File: config.mk
export PLATFORM = ihp-sg13g2
export DESIGN_NAME = decstage_pipe
export DESIGN_NICKNAME = d
export VERILOG_FILES = /design/src/rtl/decstage_pipe.sv
export SDC_FILE = /design/constraint.sdc
export NUM_CORES = 2
export LEC_CHECK = 0
export BUFFER_PORTS_ARGS = -buffer_cell sg13g2_buf_2
export CORE_MARGIN = 20
export CORE_UTILIZATION = 35
export DETAILED_ROUTE_END_ITERATION = 10
export PLACE_DENSITY = 0.63
export SYNTH_ARGS = -nofsm -noshare
export SYNTH_HDL_FRONTEND = slang
export SYNTH_SLANG_ARGS = --single-unit
export TNS_END_PERCENT = 5
File: constraint.sdc
create_clock -name clk -period 2.15 [get_ports clk]
set_input_delay 0.3225 -clock clk [delete_from_list [all_inputs] [get_ports clk]]
set_output_delay 0.3225 -clock clk [all_outputs]
set_load 0.02 [all_outputs]
File: src/rtl/decstage_pipe.sv
// Decode stage: register file with write-first bypass, immediate extension, busy-bit
// scoreboard for RAW hazards, and a single registered output bundle with valid/ready handshake.
module decstage_pipe #(
    parameter int unsigned DATA_W = 32,
    parameter int unsigned NREG   = 32
) (
    input  logic              clk,
    input  logic              rst_n,
    input  logic              in_valid,
    output logic              in_ready,
    input  logic [31:0]       instr,
    input  logic              flush,
    input  logic              wb_en,
    input  logic [4:0]        wb_addr,
    input  logic [DATA_W-1:0] wb_data,
    output logic              out_valid,
    input  logic              out_ready,
    output logic [DATA_W-1:0] out_rf_a,
    output logic [DATA_W-1:0] out_rf_b,
    output logic [DATA_W-1:0] out_immed,
    output logic [5:0]        out_opcode,
    output logic [4:0]        out_dest
);

    localparam int unsigned ADDR_W = $clog2(NREG);

    logic [5:0]  opcode;
    logic [4:0]  rs, rt, rd;
    logic [15:0] imm;

    assign opcode = instr[31:26];
    assign rs     = instr[25:21];
    assign rt     = instr[20:16];
    assign rd     = instr[15:11];
    assign imm    = instr[15:0];

    logic [ADDR_W-1:0] rs_idx, rt_idx, wb_idx, held_idx;

    assign rs_idx = rs[ADDR_W-1:0];
    assign rt_idx = rt[ADDR_W-1:0];
    assign wb_idx = wb_addr[ADDR_W-1:0];

    // State
    logic [DATA_W-1:0] rf_q [NREG];
    logic [DATA_W-1:0] rf_d [NREG];
    logic [NREG-1:0]   busy_q, busy_d;
    logic              out_valid_q, out_valid_d;
    logic [DATA_W-1:0] rf_a_q, rf_a_d, rf_b_q, rf_b_d, immed_q, immed_d;
    logic [5:0]        opcode_q, opcode_d;
    logic [4:0]        dest_q, dest_d;

    assign held_idx = dest_q[ADDR_W-1:0];

    // Decode of operand usage and destination
    logic       use_rt;
    logic [4:0] dest;

    always_comb begin
        use_rt = 1'b0;
        dest   = rt;
        case (opcode)
            6'b100000: begin
                use_rt = 1'b1;
                dest   = rd;
            end
            6'b011111, 6'b000000, 6'b000001: begin
                use_rt = 1'b1;
                dest   = 5'd0;
            end
            default: ;
        endcase
    end

    logic [DATA_W-1:0] imm_ext;

    always_comb begin
        case (opcode)
            6'b111000, 6'b110000, 6'b000011, 6'b000111, 6'b001111, 6'b011111:
                imm_ext = DATA_W'($signed(imm));
            6'b111111, 6'b000000, 6'b000001:
                imm_ext = DATA_W'($signed(imm)) << 2;
            6'b111001:
                imm_ext = DATA_W'({imm, 16'd0});
            default:
                imm_ext = DATA_W'(imm);
        endcase
    end

    // Register read with write-first bypass; register 0 is hardwired to zero
    logic              wb_hit_a, wb_hit_b;
    logic [DATA_W-1:0] rd_a, rd_b;

    assign wb_hit_a = wb_en && (wb_idx == rs_idx);
    assign wb_hit_b = wb_en && (wb_idx == rt_idx);

    always_comb begin
        rd_a = rf_q[rs_idx];
        rd_b = rf_q[rt_idx];
        if (wb_hit_a) rd_a = wb_data;
        if (wb_hit_b) rd_b = wb_data;
        if (rs_idx == '0) rd_a = '0;
        if (rt_idx == '0) rd_b = '0;
    end

    // A source being written back this cycle is not a hazard: bypass supplies it
    logic hazard, accept, xfer;

    assign hazard = (busy_q[rs_idx] && !wb_hit_a) ||
                    (use_rt && busy_q[rt_idx] && !wb_hit_b);
    assign in_ready = !flush && !hazard && (!out_valid_q || out_ready);
    assign accept   = in_valid && in_ready;
    assign xfer     = out_valid_q && out_ready && !flush;

    always_comb begin
        busy_d = busy_q;
        if (wb_en) busy_d[wb_idx] = 1'b0;
        if (xfer && (held_idx != '0)) busy_d[held_idx] = 1'b1;
        busy_d[0] = 1'b0;
    end

    always_comb begin
        rf_d = rf_q;
        if (wb_en && (wb_idx != '0)) rf_d[wb_idx] = wb_data;
    end

    always_comb begin
        rf_a_d      = rf_a_q;
        rf_b_d      = rf_b_q;
        immed_d     = immed_q;
        opcode_d    = opcode_q;
        dest_d      = dest_q;
        out_valid_d = out_valid_q;
        if (accept) begin
            rf_a_d   = rd_a;
            rf_b_d   = rd_b;
            immed_d  = imm_ext;
            opcode_d = opcode;
            dest_d   = dest;
        end
        if (flush) begin
            out_valid_d = 1'b0;
        end else if (accept) begin
            out_valid_d = 1'b1;
        end else if (xfer) begin
            out_valid_d = 1'b0;
        end
    end

    always_ff @(posedge clk or negedge rst_n) begin
        if (!rst_n) begin
            out_valid_q <= 1'b0;
            busy_q      <= '0;
            rf_a_q      <= '0;
            rf_b_q      <= '0;
            immed_q     <= '0;
            opcode_q    <= '0;
            dest_q      <= '0;
            for (int i = 0; i < NREG; i++) rf_q[i] <= '0;
        end else begin
            out_valid_q <= out_valid_d;
            busy_q      <= busy_d;
            rf_a_q      <= rf_a_d;
            rf_b_q      <= rf_b_d;
            immed_q     <= immed_d;
            opcode_q    <= opcode_d;
            dest_q      <= dest_d;
            rf_q        <= rf_d;
        end
    end

    assign out_valid  = out_valid_q;
    assign out_rf_a   = rf_a_q;
    assign out_rf_b   = rf_b_q;
    assign out_immed  = immed_q;
    assign out_opcode = opcode_q;
    assign out_dest   = dest_q;

endmodule

==> run metrics <==
Layout Cells excl Fill=5494; critical path peak fanout=8; setup_tns=0 ps; top post-synthesis cells by count=mux2_1, dfrbpq_1, mux4_1, buf_1, o21ai_1; row cnt=148; Fmax achieved=495.5 MHz; max-slew violations=0; Slew HR=78.80%; Seq cells post-synth=1131; synth unique cells=33; global-route usage over all layers=10.22%; layout cell share with drive strength beyond 1=16.24%; gr ovfl total=0; Via-to-Cell Ratio=7.914; routed length on Metal4=12370 um; post-synthesis cell count=4553; Metal3 WL=136400 um; Syn. warnings=1; Tightest Hold Check Type=input pin to flip-flop; post-DP HPWL=225100 um; Worst EP required=2450 ps; antenna violations before repair=6; Leak=12720 nW; Metal2 wire length=148800 um; I/O Buffers=183; CTS Root Cell=buf_16; Worst Path Class, Setup=input pin to flip-flop; CP endpoint kind=flip-flop; Util after Layout=40.86%; DRC viols=0; vias in the first global route=44755; Final ANT Viol Nets=0; per-cell routed wire length=54.22 um; placer congestion estimate=0.4939; Synth Net Count=4628; first-pass GRT wire length=413100 um; # setup viols final=0; Clock Latency Late Sink=440 ps; post-synthesis sequential area ratio=49.86%; Die Y=603.5 um; worst slew pin tran=531.6 ps; Pwr per Cell Area=513.3 nW/um2; fin crit share=93.87%; Initial DRT Pass Iterations=8; CTS Sinks=1131; Placed Cells=5284; Startpoint Class=input pin; Max Clock Skew=21.09 ps; core region area=315000 um2; max-fanout violation count=1; nets=5556; n_diodes=0; Tmin final=2018 ps; Final Power=66.06 mW; CTS tree=done; I/O Pins=184; Routed WL=297900 um; Primary FF master, synth=dfrbpq_1; overall die width=603.5 um; Worst Path Arrival=2320 ps; max_cap viols=0; outcome=complete, but fails checks; clock transition at the registers of the reported paths=20 ps; largest area contributor in the netlist=dfrbpq_1; tap cell count=0; main area contributors after synthesis=dfrbpq_1, mux2_1, mux4_1; CTS buffer count=191; H-Tree Depth=5; largest net degree at the start of global routing=17; clock buffer depth=4; failing checks=fanout limit; Setup WS pre-CTS=-114.2 ps; top cell type's share of synthesized area=49.86%; top-count cell post-synth=mux2_1; maximum vdd drop=16.09 mV; starting density of the core=35.28%; Die ar.=364200 um2; drt initial violations=3277; Final Hold Viols=0; via count=43480; Avg Cell Area, Syn=24.41 um2; synthesized area=111100 um2; Setup WS post-layout=131.8 ps; P&R area growth vs syn=15.81%
[worst paths after layout]
kind                             from          end  slack [ps]  cells past startpoint
setup / recovery            instr[31]  out_dest[0]         130                     14
hold / removal             wb_data[5]    rf_q[485]         120                      2
setup reg to reg           busy_q[17]  out_dest[0]         190                     12
hold reg to reg             busy_q[3]    busy_q[3]         310                      2
max in group asynchronous       rst_n    rf_q[390]        1080                      5
min in group asynchronous       rst_n    rf_q[265]         360                      3
[critical path, cell delays in order]
cell and delay, ps:
dlygate4sd3_1 370, buf_2 100, nor2b_1 60, a22oi_1 150
a21o_1 150, a221oi_1 110, a221oi_1 150, buf_1 100
nand2_1 60, buf_8 120, buf_8 110, buf_4 90
buf_1 210, mux2_1 220
[kinds of logic (layout without fill, tap and decap cells)]
| group | after synthesis | in the layout | share of synthesized area [%] |
|---|---|---|---|
| AOI/OAI and AO/OA | 531 | 531 | 4.924 |
| xor gates and xnor gates | 10 | 10 | 0.1306 |
| buffers and inverters | 599 | 1540 | 5.164 |
| DFF | 1131 | 1131 | 49.86 |
| muxes | 1679 | 1679 | 35.24 |
| and+or+nand+nor | 603 | 603 | 4.679 |
[layer usage]
layer / vias to the layer above / share of wire (%) / track usage, %
Metal5: - / 0.12 / 0.003699
Metal4: 39 / 4.2 / 0.3387
Metal3: 1422 / 46 / 16.96
Metal2: 21799 / 50 / 24.23
Metal1: 20220 / - / -
[what timing repair did]
item                                    4_1_cts  5_1_grt
endpoints found under the hold margin         1        2
setup buffers                                 0        1
resized for setup                             0        1
hold buffers                                  1        2
endpoints found under the setup margin        0        1
[registers in the layout (all words and copies together) (netlist names)]
name	count
busy_q	31
out_valid	1
out_dest	5
out_opcode	6
out_rf_a	32
out_immed	32
out_rf_b	32
rf_q	992
[stage by stage]
stage                     hold slack, ps  area [um2]
after global placement             297.7      119300
after global routing               4.729      128700
after detailed placement           300.8      119300
after CTS                          5.442      128700
final                              121.9      128700
after floorplan                    272.1      111100
[layout make-up]
class                           count  area (um2)
Fill cell                       17968      186300
Sequential cell                  1131       55410
Multi-Input combinational cell   2823       49990
Timing Repair Buffer             1295       13750
Clock buffer                      206        9344
Inverter                           39       219.5
[cell usage in the layout, fill, tap and decap left out, drive strengths merged]
master,instances
a221oi,67
nand4,10
and4,1
dfrbpq,1131
a21o,32
dlygate4sd3,3
or4,8
buf,1498
and3,5
a21oi,52
nor3,16
nand2b,124
nor2,95
mux4,436
nor4,12
and2,23
nand3b,4
o21ai,282
a22oi,98
mux2,1243
xor2,10
nand2,141
inv,39
nor2b,73
or2,3
nand3,88
[where the power goes]
| group | total [mW] | switching (mW) | internal, mW |
|---|---|---|---|
| clock | 20.9 | 6.92 | 13.9 |
| combinational | 9.02 | 3.73 | 5.29 |
| sequential | 36.2 | 2.16 | 34.0 |
No activity file was read; power rests on OpenSTA's default activity.
